### config.mk
export PLATFORM = asap7
export DESIGN_NAME = foc_frontend_hls_deadlock_reporter
export DESIGN_NICKNAME = d
export VERILOG_FILES = /design/src/rtl/foc_frontend_dbg_pkg.sv /design/src/rtl/foc_frontend_dbg_persist_cnt.sv /design/src/rtl/foc_frontend_hls_deadlock_reporter.sv
export SDC_FILE = /design/constraint.sdc
export NUM_CORES = 1
export LEC_CHECK = 0
export ABC_AREA = 1
export BUFFER_PORTS_ARGS = -buffer_cell BUFx4_ASAP7_75t_R
export CAP_MARGIN = 10
export CORE_MARGIN = 1
export CORE_UTILIZATION = 53
export CORNER = BC
export CTS_BUF_LIST = BUFx4_ASAP7_75t_R BUFx8_ASAP7_75t_R BUFx16f_ASAP7_75t_R
export CTS_CLUSTER_DIAMETER = 25
export DETAILED_ROUTE_END_ITERATION = 10
export HOLD_SLACK_MARGIN = 12.0
export PLACE_DENSITY = 0.75
export RECOVER_POWER = 50
export SYNTH_ARGS = -nofsm -noshare
export SYNTH_HDL_FRONTEND = slang
export SYNTH_SLANG_ARGS = --single-unit
### constraint.sdc
# times in ps, capacitances in fF
create_clock -name clock -period 407 [get_ports clock]
set_clock_uncertainty 10 [all_clocks]
set_input_delay 81.4 -clock clock [delete_from_list [all_inputs] [get_ports clock]]
set_output_delay 81.4 -clock clock [all_outputs]
set_load 5 [all_outputs]
### src/rtl/foc_frontend_dbg_pkg.sv
// Shared types and defaults for the FOC front-end debug path.
// Holds the deadlock-reporter state enum, the report record and a saturating increment.
package foc_frontend_dbg_pkg;

  localparam int unsigned AXIS_W_DEF    = 10;
  localparam int unsigned IDLE_W_DEF    = 5;
  localparam int unsigned TS_W_DEF      = 32;
  localparam int unsigned EVT_CNT_W     = 8;
  localparam int unsigned PERSIST_CNT_W = 16;

  typedef enum logic [1:0] {
    ST_IDLE,
    ST_PENDING,
    ST_REPORT,
    ST_LATCHED
  } state_t;

  // One deadlock report as it would be pushed into a trace FIFO
  typedef struct packed {
    logic [AXIS_W_DEF-1:0] axis;
    logic [IDLE_W_DEF-1:0] idle;
    logic [TS_W_DEF-1:0]   timestamp;
    logic [EVT_CNT_W-1:0]  event_cnt;
  } report_rec_t;

  function automatic logic [EVT_CNT_W-1:0] sat_inc(input logic [EVT_CNT_W-1:0] v);
    return (v == '1) ? v : v + EVT_CNT_W'(1);
  endfunction

endpackage

### src/rtl/foc_frontend_dbg_persist_cnt.sv
// Persistence counter: counts consecutive qualifying edges and flags the terminal count.
// at_threshold_c is true when the edge being sampled would be the PERSIST_CYCLES-th one.
module foc_frontend_dbg_persist_cnt
  import foc_frontend_dbg_pkg::*;
#(
  parameter int unsigned PERSIST_CYCLES = 64
) (
  input  logic clock,
  input  logic reset,
  input  logic clear,
  input  logic enable,
  output logic at_threshold_c
);

  localparam logic [PERSIST_CNT_W-1:0] TERMINAL = PERSIST_CNT_W'(PERSIST_CYCLES - 1);

  logic [PERSIST_CNT_W-1:0] cnt;

  always_ff @(posedge clock) begin
    if (reset || clear) begin
      cnt <= '0;
    end else if (enable) begin
      cnt <= cnt + PERSIST_CNT_W'(1);
    end
  end

  assign at_threshold_c = (cnt == TERMINAL);

endmodule

### src/rtl/foc_frontend_hls_deadlock_reporter.sv
// Qualifies the deadlock monitor's block output and emits one timestamped report per event,
// then holds a sticky deadlock flag until software clears it.
module foc_frontend_hls_deadlock_reporter
  import foc_frontend_dbg_pkg::*;
#(
  parameter int unsigned AXIS_W         = AXIS_W_DEF,
  parameter int unsigned IDLE_W         = IDLE_W_DEF,
  parameter int unsigned PERSIST_CYCLES = 64,
  parameter int unsigned TS_W           = TS_W_DEF
) (
  input  logic                 clock,
  input  logic                 reset,
  input  logic                 block,
  input  logic [AXIS_W-1:0]    axis_block_sigs,
  input  logic [IDLE_W-1:0]    inst_idle_sigs,
  input  logic                 clear,
  output logic                 report_valid,
  input  logic                 report_ready,
  output logic [AXIS_W-1:0]    report_axis,
  output logic [IDLE_W-1:0]    report_idle,
  output logic [TS_W-1:0]      report_timestamp,
  output logic [EVT_CNT_W-1:0] report_event_cnt,
  output logic                 deadlock_flag
);

  state_t            state;
  logic [AXIS_W-1:0] acc;
  logic [TS_W-1:0]   ts;
  logic              at_threshold_c;
  logic              qualify_c;
  logic              capture_c;
  logic              cnt_enable_c;

  // Counting only happens while block holds in IDLE/PENDING; anything else restarts it
  assign qualify_c    = block && ((state == ST_IDLE) || (state == ST_PENDING));
  assign capture_c    = qualify_c && at_threshold_c;
  assign cnt_enable_c = qualify_c && !capture_c;

  foc_frontend_dbg_persist_cnt #(
    .PERSIST_CYCLES(PERSIST_CYCLES)
  ) u_persist_cnt (
    .clock          (clock),
    .reset          (reset),
    .clear          (!cnt_enable_c),
    .enable         (cnt_enable_c),
    .at_threshold_c (at_threshold_c)
  );

  // acc is kept at zero outside PENDING so acc | axis_block_sigs covers both capture paths
  always_ff @(posedge clock) begin
    if (reset) begin
      state            <= ST_IDLE;
      acc              <= '0;
      ts               <= '0;
      report_valid     <= 1'b0;
      report_axis      <= '0;
      report_idle      <= '0;
      report_timestamp <= '0;
      report_event_cnt <= '0;
      deadlock_flag    <= 1'b0;
    end else begin
      ts <= ts + TS_W'(1);
      case (state)
        ST_IDLE, ST_PENDING: begin
          if (!block) begin
            acc   <= '0;
            state <= ST_IDLE;
          end else if (capture_c) begin
            report_axis      <= acc | axis_block_sigs;
            report_idle      <= inst_idle_sigs;
            report_timestamp <= ts;
            report_event_cnt <= sat_inc(report_event_cnt);
            report_valid     <= 1'b1;
            deadlock_flag    <= 1'b1;
            acc              <= '0;
            state            <= ST_REPORT;
          end else begin
            acc   <= acc | axis_block_sigs;
            state <= ST_PENDING;
          end
        end
        ST_REPORT: begin
          if (report_ready) begin
            report_valid <= 1'b0;
            state        <= ST_LATCHED;
          end
        end
        ST_LATCHED: begin
          if (clear) begin
            deadlock_flag <= 1'b0;
            state         <= ST_IDLE;
          end
        end
        default: state <= ST_IDLE;
      endcase
    end
  end

endmodule

==> out/qor.yml, run 1 <==
global_route:
  top_usage_layer: "M3"
  grt_first_pass_wirelength_mm: 2.42
  overflow: 0
  grt_util_m4_pct: 3.33
  m2_usage_pct: 18.0
  grt_pass1_vias: 5326
  grt_usage_pct: 8.74
  grt_max_degree: 68
  use_m3_pct: 18.4
yosys:
  synth_area_um2: 83.7
  netlist.area_leader.share_pct: 40.8
  synth.area.top_cells: "DFFHQNx1 41%, AOI21x1 10%, NAND2x1 7.5%"
  syn_inst: 654
  synthFlopType: "DFFHQNx1"
  synthDistinctLibCells: 32
  async_reset_ff_share_pct: 0
  yosys_warnings: 1
  seq_area_frac_synth_pct: 40.8
  ys_ff_latch: 117
  yosysTopAreaCell: "DFFHQNx1"
  syn_nets: 674
  syn_avg_cell_area_um2: 0.128
clock_network:
  cts_tree: "done"
  cts_buffer_depth: 2
  htree_levels: 4
  cts_root_buf: "BUFx4"
  cts_resized: 0
  cts_sinks: 117
  clk_latency_ps: 78
  cts_buffers: 17
  clk_pin_slew_ps: 11
layout:
  layout.cells.non_filler: 837
  design_area_um2: 99.1
  fin_nets: 752
  drive_above_1_share_pct: 21.5
  antenna_cells: 0
  synthToLayoutAreaGrowth_pct: 18.3
floorplanning:
  dieArea_um2: 212
  die_y_um: 14.6
  num_rows: 46
  die_w_um: 14.6
  ioPinCount: 77
  core-area_um2: 156
  initial_core_util_pct: 53.8
routing:
  drt_wl_total_mm: 1.42
  wl_per_cell_um: 1.69
  routedLengthm2_um: 553
  drc_errors: 0
  wl_m4_um: 99
  num_vias: 5331
  viasPerCell: 6.37
  antenna_left: 0
  routed-wl-m3_um: 721
  dr.pass1.iters: 4
  initialDrtViolationCount: 62
power:
  power_mw: 1.18
  power_density_nw_per_um2: 11900
  peakVddDrop_mv: 4.51
  p_leak_nw: 59.8
worst_setup_path:
  rr_worst_depth: 9
  r2r-end: "report_idle[4]$_SDFFE_PP0P_"
  arrival_ps: 368
  cp-end-kind: "register"
  critPathKind: "reg2reg"
  start_kind: "register"
  r2r_setup_slack_ps: 90
  worstReg2RegStart: "u_persist_cnt.cnt[0]$_SDFFE_PP0P_"
  worst_ep_required_time_ps: 458
  critical_path.max_fanout: 23
timing:
  fin_tns_setup_ps: 0
  post-route-period-util_pct: 77.8
  maxSlewHeadroom_pct: 28.0
  rsz0062_at_grt: "no"
  finalWorstSetupSlack_ps: 90.3
  setup_violations: 0
  fmax_mhz: 3160
  finalCriticalPeriod_ps: 317
  hold_viol: 0
  worstMarginPinSlew_ps: 231
  slew_viol_final: 0
place:
  dp_hpwl_mm: 1.04
  place.gp.congestion: 0.546
  placed_area_um2: 92.0
  dp_slack_ps: 108
  port_buffers: 76
  place_inst: 799
outcome:
  status: "finished clean"
run:
  cap_violations: 0
hold_path:
  hold_path_depth: 3
  hold_path_class: "in2reg"
  hold_path.startpoint: "axis_block_sigs[0]"
  worstHoldEndpoint: "acc[0]$_SDFFE_PP0P_"
## worst max-delay path by stage
stage,depth (start not counted),slack (ps),end,from
6_report,9,90,report_idle[4]$_SDFFE_PP0P_,u_persist_cnt.cnt[0]$_SDFFE_PP0P_
5_1_grt,9,72,report_idle[4]$_SDFFE_PP0P_,u_persist_cnt.cnt[0]$_SDFFE_PP0P_
4_1_cts,2,138,report_event_cnt[4],report_event_cnt[4]$_SDFFE_PP0P_
3_5_place_dp,5,108,acc[6]$_SDFFE_PP0P_,reset
3_3_place_gp,5,108,acc[3]$_SDFFE_PP0P_,reset
2_1_floorplan,8,191,report_event_cnt[5]$_SDFFE_PP0P_,block
## synthesized netlist by cell type, types with 6 or more instances
master and number:
DFFHQNx1 117, INVx1 107, AOI21x1 73, NAND2x1 72, NOR2x1 67, AO21x1 52
OAI21x1 26, AND3x1 20, NAND3x1 19, BUFx3 13, BUFx2 12, AND2x2 10
OAI22x1 10, NOR2x2 8, XOR2x2 7, AND3x4 6, AND4x1 6, OA21x2 6
## cell usage in the layout, fill, tap and decap left out
master	count
NOR2x1	69
AND2x2	10
AND3x1	20
AND3x4	6
OR4x1	4
AND3x2	1
AND4x1	6
INVx4	1
NAND3x1	19
INVx2	2
BUFx3	1
OR3x1	1
AOI21x1	73
INVx3	5
DFFHQNx1	117
NAND2x1	75
AOI221x1	1
NOR2x2	6
OR2x2	2
BUFx8	5
OAI21x1	26
OA21x2	6
OAI22x1	10
AO21x1	52
INVx1	110
NOR3x1	1
AO22x1	1
XOR2x2	7
BUFx2	12
BUFx16f	17
BUFx4	79
## metrics by stage
step	util, %	hold slack [ps]
3_5_place_dp	59.1	26.2
6_report	63.7	14.5
2_1_floorplan	-	25.1
3_3_place_gp	59.1	25.8
5_1_grt	63.7	12.0
4_1_cts	63.9	12.1
## what timing repair did
item	CTS	global route
endpoints found under the setup margin	0	0
hold endpoints to repair	3	3
hold buffers	3	3
setup buffers	0	0
## area by class of cell
type | instances | area, um^2
fillers | 836 | 56.5
flip-flops and latches | 117 | 34.1
well taps | 92 | 2.68
inverters | 111 | 4.90
repair buffers | 89 | 8.72
clock inverters | 7 | 0.481
multi-input cells | 396 | 41.5
clock buffers | 25 | 6.63
## power breakdown
group	leakage [nW]	switching, mW	total (mW)	internal [mW]
registers	19.3	0.00232	0.441	0.439
logic	33.7	0.0257	0.0479	0.0222
clock network	6.84	0.213	0.692	0.478
## metal layers
| layer | part of all wire, % | vias up |
|---|---|---|
| M7 | 0 | - |
| M6 | 0 | 0 |
| M5 | 2.8 | 0 |
| M4 | 7.0 | 57 |
| M3 | 51 | 196 |
| M2 | 39 | 2840 |
| M1 | - | 2238 |
## cell families (layout without fill, tap and decap cells)
kind of cell	count (synthesis)	in the layout	synth area share [%]
and+or+nand+nor	220	220	26.5
DFF	117	117	40.8
buffers and inverters	141	232	9.28
xor gates and xnor gates	7	7	1.34
AOI/OAI and AO/OA	169	169	22.1
## critical path, stage by stage, from the launching register on
cell and delay, ps:
DFFHQNx1 47, NOR2x2 14, NAND2x1 20, INVx1 22, NAND3x1 20, NOR2x2 11
INVx1 57, BUFx2 63, OAI21x1 15, AOI21x1 13
## state kept, by name (all words and copies together) (netlist names), 2 cells and up
register	count
ts	32
state	2
acc	10
report_axis	10
report_timestamp	32
report_event_cnt	8
u_persist_cnt.cnt	16
report_idle	5
Power figures use the tool's default switching activity.
==> run 2, diff against run 1 <==
- ABC_AREA: 1 -> 0
- CORE_UTILIZATION: 53 -> 52
- PLACE_DENSITY: 0.75 -> 0.78
- clock period: 407 -> 260 ps (I/O delays scaled with it)
==> run 2 against run 1 <==
First-iteration DRC count is 87% higher. Worst setup slack worse by 81 ps. Synthesized cell count is 19% lower. Combinational power is 20% higher. Area after synthesis is 15% lower. Utilization is 3.1 points higher. Global-route usage is 0.089 points lower. Fmax is 26% higher. Register-to-register slack worse by 81 ps. Largest power group unchanged.
==> out/qor.yml, run 2 <==
outcome:
  status: "finished clean"
global_route:
  grt_pass1_vias: 4730
  grt_usage_pct: 8.65
  overflow: 0
  grt_max_degree: 37
  grt_first_pass_wirelength_mm: 2.15
layout:
  antenna_cells: 0
  layout.cells.non_filler: 751
  drive_above_1_share_pct: 39.5
  largestRegisters: "report_timestamp: 32 flops, ts: 32 flops, u_persist_cnt.cnt: 16 flops"
  synthToLayoutAreaGrowth_pct: 26.7
  layout_common_cells: "117 x DFFHQNx1, 82 x BUFx4, 80 x INVx1"
  fin_nets: 673
  final_common_cell: "DFFHQNx1"
clock_network:
  cts_root_buf: "BUFx4"
  cts_tree: "done"
  clk_latency_ps: 78
  cts_setup_buffers: 0
  cts_buffers: 17
  cts_sinks: 117
  cts_buffer_depth: 2
  clk_pin_slew_ps: 10
  htree_levels: 4
place:
  dp_slack_ps: 2.81
  dp_hpwl_um: 879
  place.gp.congestion: 0.512
  place_inst: 685
  port_buffers: 76
yosys:
  synthDistinctLibCells: 31
  async_reset_ff_share_pct: 0
  syn_nets: 553
  synth.most_common_cell: "DFFHQNx1"
  netlist_top_cells_count: "117 x DFFHQNx1, 80 x INVx1, 52 x NAND2x1, 52 x OA211x2, 45 x AND3x1"
  ys_ff_latch: 117
  yosysTopAreaCell: "DFFHQNx1"
  yosys_warnings: 1
  synth_area_um2: 71.3
  seq_area_frac_synth_pct: 47.8
  syn_inst: 533
  netlist.area_leader.share_pct: 47.8
  synthFlopType: "DFFHQNx1"
  syn_avg_cell_area_um2: 0.134
  synth.area.top_cells: "DFFHQNx1 48%, OA211x2 8.5%, NAND2x1 6.4%"
worst_setup_path:
  worst_ep_required_time_ps: 314
  critical_path.max_fanout: 13
  arrival_ps: 305
  path_cells: "OR5x1 -> OR5x2 -> OR3x1 -> OR3x1 -> AOI21x1"
  worst_path_most_repeated_cell: "OR3x1"
  cp_slowest_cell: "OR5x2"
  start_kind: "register"
  cpPeakStageDelay_ps: 59
  cp-end-kind: "register"
  critPathKind: "reg2reg"
timing:
  fin_tns_setup_ps: 0
  maxSlewHeadroom_pct: 58.5
  finalWorstSetupSlack_ps: 9.44
  slew_viol_final: 0
  finalCriticalPeriod_ps: 251
  hold_viol: 0
  hold_ws_ps: 12.5
  worstMarginPinSlew_ps: 133
  rsz0062_at_grt: "no"
  fmax_mhz: 3990
  post-route-period-util_pct: 96.4
  setup_violations: 0
power:
  power_mw: 1.80
  power_density_nw_per_um2: 19900
  clockPowerShare_pct: 58.4
  seqPwrFrac_pct: 38.4
  switching_share_pct: 19.1
  p_int_mw: 1.45
  p_sw_mw: 0.342
  peakVddDrop_mv: 7.88
  p_leak_nw: 62.9
  pwr-share-comb_pct: 3.2
routing:
  initialDrtViolationCount: 116
  wl_m4_um: 99
  dr.pass1.iters: 3
  routed-wl-m3_um: 622
  wl_per_cell_um: 1.68
  antenna_left: 0
  routedLengthm2_um: 499
  drt_wl_total_mm: 1.27
  num_vias: 4988
  drc_errors: 0
  viasPerCell: 6.64
hold_path:
  hold_path_class: "in2reg"
run:
  cap_violations: 0
floorplanning:
  initial_core_util_pct: 52.7
  num_rows: 43
  dieArea_um2: 188
  die_w_um: 13.7
  die_y_um: 13.7
  ioPinCount: 77
  core-area_um2: 135
-- run 2: metal layers --
layer,vias up,share of wire (%),GRT usage [%]
M1,2042,-,-
M2,2634,39,18.6
M3,246,49,16.9
M4,66,7.8,3.54
M5,0,3.5,3.39
M6,0,0,0
M7,-,0,0
-- run 2: path summary, 6_finish.rpt --
kind | startpoint | end | slack (ps) | cells past startpoint
worst min-delay path | reset | state[1]$_SDFFE_PP0P_ | 12 | 4
worst max register to register | ts[4]$_SDFF_PP0_ | ts[27]$_SDFF_PP0_ | 9 | 5
worst min register to register | ts[27]$_SDFF_PP0_ | ts[27]$_SDFF_PP0_ | 34 | 1
worst max-delay path | ts[4]$_SDFF_PP0_ | ts[27]$_SDFF_PP0_ | 9 | 5
-- run 2: critical path: cells and delay by family (launching register included) --
kind,cells,cell delay (ps)
flops,1,37
simple gates,4,177
compound gates,1,10
-- run 2: cells by family (layout without fill, tap and decap cells) --
logic type,Yosys count,in the layout,share of synthesized area [%]
XOR/XNOR,11,11,2.47
AO/OA/AOI/OAI,97,97,15.9
buffers and inverters,109,241,8.05
AND/OR/NAND/NOR,199,199,25.8
flip-flops,117,117,47.8
-- run 2: area by class of cell --
cell class / count / area (um^2)
Fill cell: 639 / 45.0
Sequential cell: 117 / 34.1
Multi-Input combinational cell: 307 / 31.5
Timing Repair Buffer: 130 / 11.9
Clock buffer: 27 / 6.62
Inverter: 80 / 3.50
Tap cell: 86 / 2.51
Clock inverter: 4 / 0.233
-- run 2: power by group through the flow --
stage | combinational (mW) | sequential, mW | clock [mW]
floorplan | 0.0288 | 0.711 | 0
detailed placement | 0.0467 | 0.709 | 0
global placement | 0.0463 | 0.709 | 0
CTS | 0.0578 | 0.691 | 1.05
finish | 0.0573 | 0.691 | 1.05
global route | 0.0600 | 0.690 | 1.08
-- run 2: what timing repair did --
item                                    4_1_cts  5_1_grt
hold endpoints to repair                     32        0
endpoints found under the setup margin        0        2
gates resized for setup                       0        1
hold buffers                                 35        0
-- run 2: per-stage QoR --
stage,utilization (%),instance area (um^2)
final,66.7,90.4
after floorplan,-,71.3
after global placement,59.9,81.2
after global routing,66.7,90.4
after detailed placement,59.9,81.2
after CTS,66.9,90.6
==> run 3, diff against run 2 <==
- CORE_UTILIZATION: 52 -> 40
- HOLD_SLACK_MARGIN: 12.0 -> 8.0
- PLACE_DENSITY: 0.78 -> 0.63
==> run 3 against run 2 <==
Fmax grew 0.62%. Wire length grew 0.95%. Hold slack gained 2.7 ps. Non-clock buffer count shrank 3. Flip-flop and latch count is the same. First-iteration DRC count shrank 17%. Worst setup slack gained 1.6 ps. Final cell count grew 1.3%. Final area grew 0.15%. Combinational power is essentially flat. Sequential share of layout area shrank 0.055 points. Critical endpoint unchanged. Largest cell class unchanged. Largest power group unchanged.
==> out/qor.yml, run 3 (synthesis results as in run 2) <==
outcome:
  status: "finished clean"
timing:
  maxSlewHeadroom_pct: 38.7
  fin_tns_setup_ps: 0
  post-route-period-util_pct: 95.8
  fmax_mhz: 4020
  worstMarginPinSlew_ps: 196
  finalWorstSetupSlack_ps: 11.0
  finalCriticalPeriod_ps: 249
  setup_violations: 0
  rsz0062_at_grt: "no"
  slew_viol_final: 0
  hold_viol: 0
routing:
  dr.pass1.iters: 3
  viasPerCell: 6.41
  drt_wl_total_mm: 1.28
  drc_errors: 0
  initialDrtViolationCount: 96
  wl_per_cell_um: 1.68
  num_vias: 4881
  antenna_left: 0
worst_setup_path:
  path_cells: "OR5x1 -> OR5x1 -> OR3x2 -> OR3x1 -> AOI21x1"
  path_buf_inv: 0
  crit_family: "simple AND/OR/NAND/NOR gates"
  worst_path_most_repeated_cell: "OR5x1"
  worstReg2RegStart: "ts[4]$_SDFF_PP0_"
  critPathKind: "reg2reg"
  critical_path.max_fanout: 11
  start_kind: "register"
  critPathLaunch: "ts[4]$_SDFF_PP0_"
  worst_ep_required_time_ps: 313
  worstSetupEndpoint: "ts[27]$_SDFF_PP0_"
  cp.depth: 5
  r2r_setup_slack_ps: 11
  cpPeakStageDelay_ps: 57
  cp_slowest_cell: "OR5x1"
  rr_worst_depth: 5
  arrival_ps: 302
  cp-end-kind: "register"
  r2r-end: "ts[27]$_SDFF_PP0_"
layout:
  layout_common_cells: "117 x DFFHQNx1, 80 x INVx1, 79 x BUFx4"
  final_common_cell: "DFFHQNx1"
  synthToLayoutAreaGrowth_pct: 26.9
  fin_nets: 670
  largestRegisters: "report_timestamp: 32 flops, ts: 32 flops, u_persist_cnt.cnt: 16 flops"
  antenna_cells: 0
  drive_above_1_share_pct: 39.4
  fillers: 862
place:
  dp_slack_ps: 8.85
  dp_hpwl_um: 896
  port_buffers: 76
  place.gp.congestion: 0.525
hold_path:
  hold_path_class: "in2reg"
clock_network:
  cts_tree: "done"
  clk_latency_ps: 78
  clk_pin_slew_ps: 10
  cts_root_buf: "BUFx4"
  cts_sinks: 117
  cts_setup_buffers: 0
  cts_buffer_depth: 2
  cts_buffers: 17
  htree_levels: 4
floorplanning:
  core-area_um2: 176
  die_y_um: 15.4
  dieArea_um2: 236
  initial_core_util_pct: 40.6
  num_rows: 49
  die_w_um: 15.4
  ioPinCount: 77
global_route:
  grt_first_pass_wirelength_mm: 2.14
  overflow: 0
  grt_max_degree: 66
  grt_usage_pct: 7.09
  grt_pass1_vias: 4749
power:
  p_leak_nw: 62.7
  power_density_nw_per_um2: 19700
  peakVddDrop_mv: 5.39
run:
  cap_violations: 0
==> run 3: cell types whose count changed in the layout (fill, tap and decap cells not counted), sizes merged <==
cell / previous run / this run
INV: 84 / 89
BUF: 157 / 150
==> run 3: layout make-up <==
type | count | area [um^2] | area share [%]
Clock buffer | 23 | 6.14 | 6.78
Clock inverter | 9 | 0.612 | 0.677
Inverter | 80 | 3.50 | 3.87
Multi-Input combinational cell | 307 | 31.5 | 34.8
Sequential cell | 117 | 34.1 | 37.7
Tap cell | 98 | 2.86 | 3.16
Timing Repair Buffer | 127 | 11.8 | 13.0
==> run 3: worst min-delay path by stage <==
| stage | from | cells after the start | slack [ps] | endpoint |
|---|---|---|---|---|
| finish | clear | 5 | 15 | state[1]$_SDFFE_PP0P_ |
| global route | clear | 5 | 13 | state[1]$_SDFFE_PP0P_ |
| CTS | inst_idle_sigs[2] | 3 | 8 | report_idle[2]$_SDFFE_PP0P_ |
| detailed placement | report_event_cnt[7]$_SDFFE_PP0P_ | 1 | 29 | report_event_cnt[7]$_SDFFE_PP0P_ |
| global placement | report_event_cnt[7]$_SDFFE_PP0P_ | 1 | 29 | report_event_cnt[7]$_SDFFE_PP0P_ |
| floorplan | report_event_cnt[7]$_SDFFE_PP0P_ | 1 | 28 | report_event_cnt[7]$_SDFFE_PP0P_ |
==> run 3: worst min-delay path: cells and delay by family <==
kind	cells	cell delay, ps
compound gates	2	22
buf+inv	3	38
==> run 3: report_power, final <==
part | leakage (nW) | switching, mW | internal [mW]
logic | 37.0 | 0.0267 | 0.0302
clock network | 6.45 | 0.332 | 0.701
registers | 19.3 | 0.00282 | 0.687
==> run 3: per-layer routing <==
layer	wire length [um]	GRT usage, %	vias up	share of wire (%)
M2	516	16.0	2566	40
M6	0	0	0	0
M5	47	2.67	0	3.7
M4	97	2.91	61	7.6
M7	0	0	-	0
M1	-	-	2037	-
M3	616	13.3	217	48
==> run 3: metrics by stage <==
stage               hold slack, ps  util (%)  area, um^2  power [mW]  instances
global route                  12.6      51.5        90.5        1.82        761
global placement              28.8      46.4        81.5       0.755        696
CTS                           8.03      51.3        90.2        1.79        755
finish                        15.2      51.5        90.5        1.78        761
detailed placement            29.3      46.4        81.5       0.756        696
floorplan                     27.8         -        71.3       0.740        533
==> run 3: what timing repair did <==
action	4_1_cts	5_1_grt
hold buffers	27	6
gates resized for setup	0	1
setup endpoints to repair	0	1
endpoints found under the hold margin	27	6
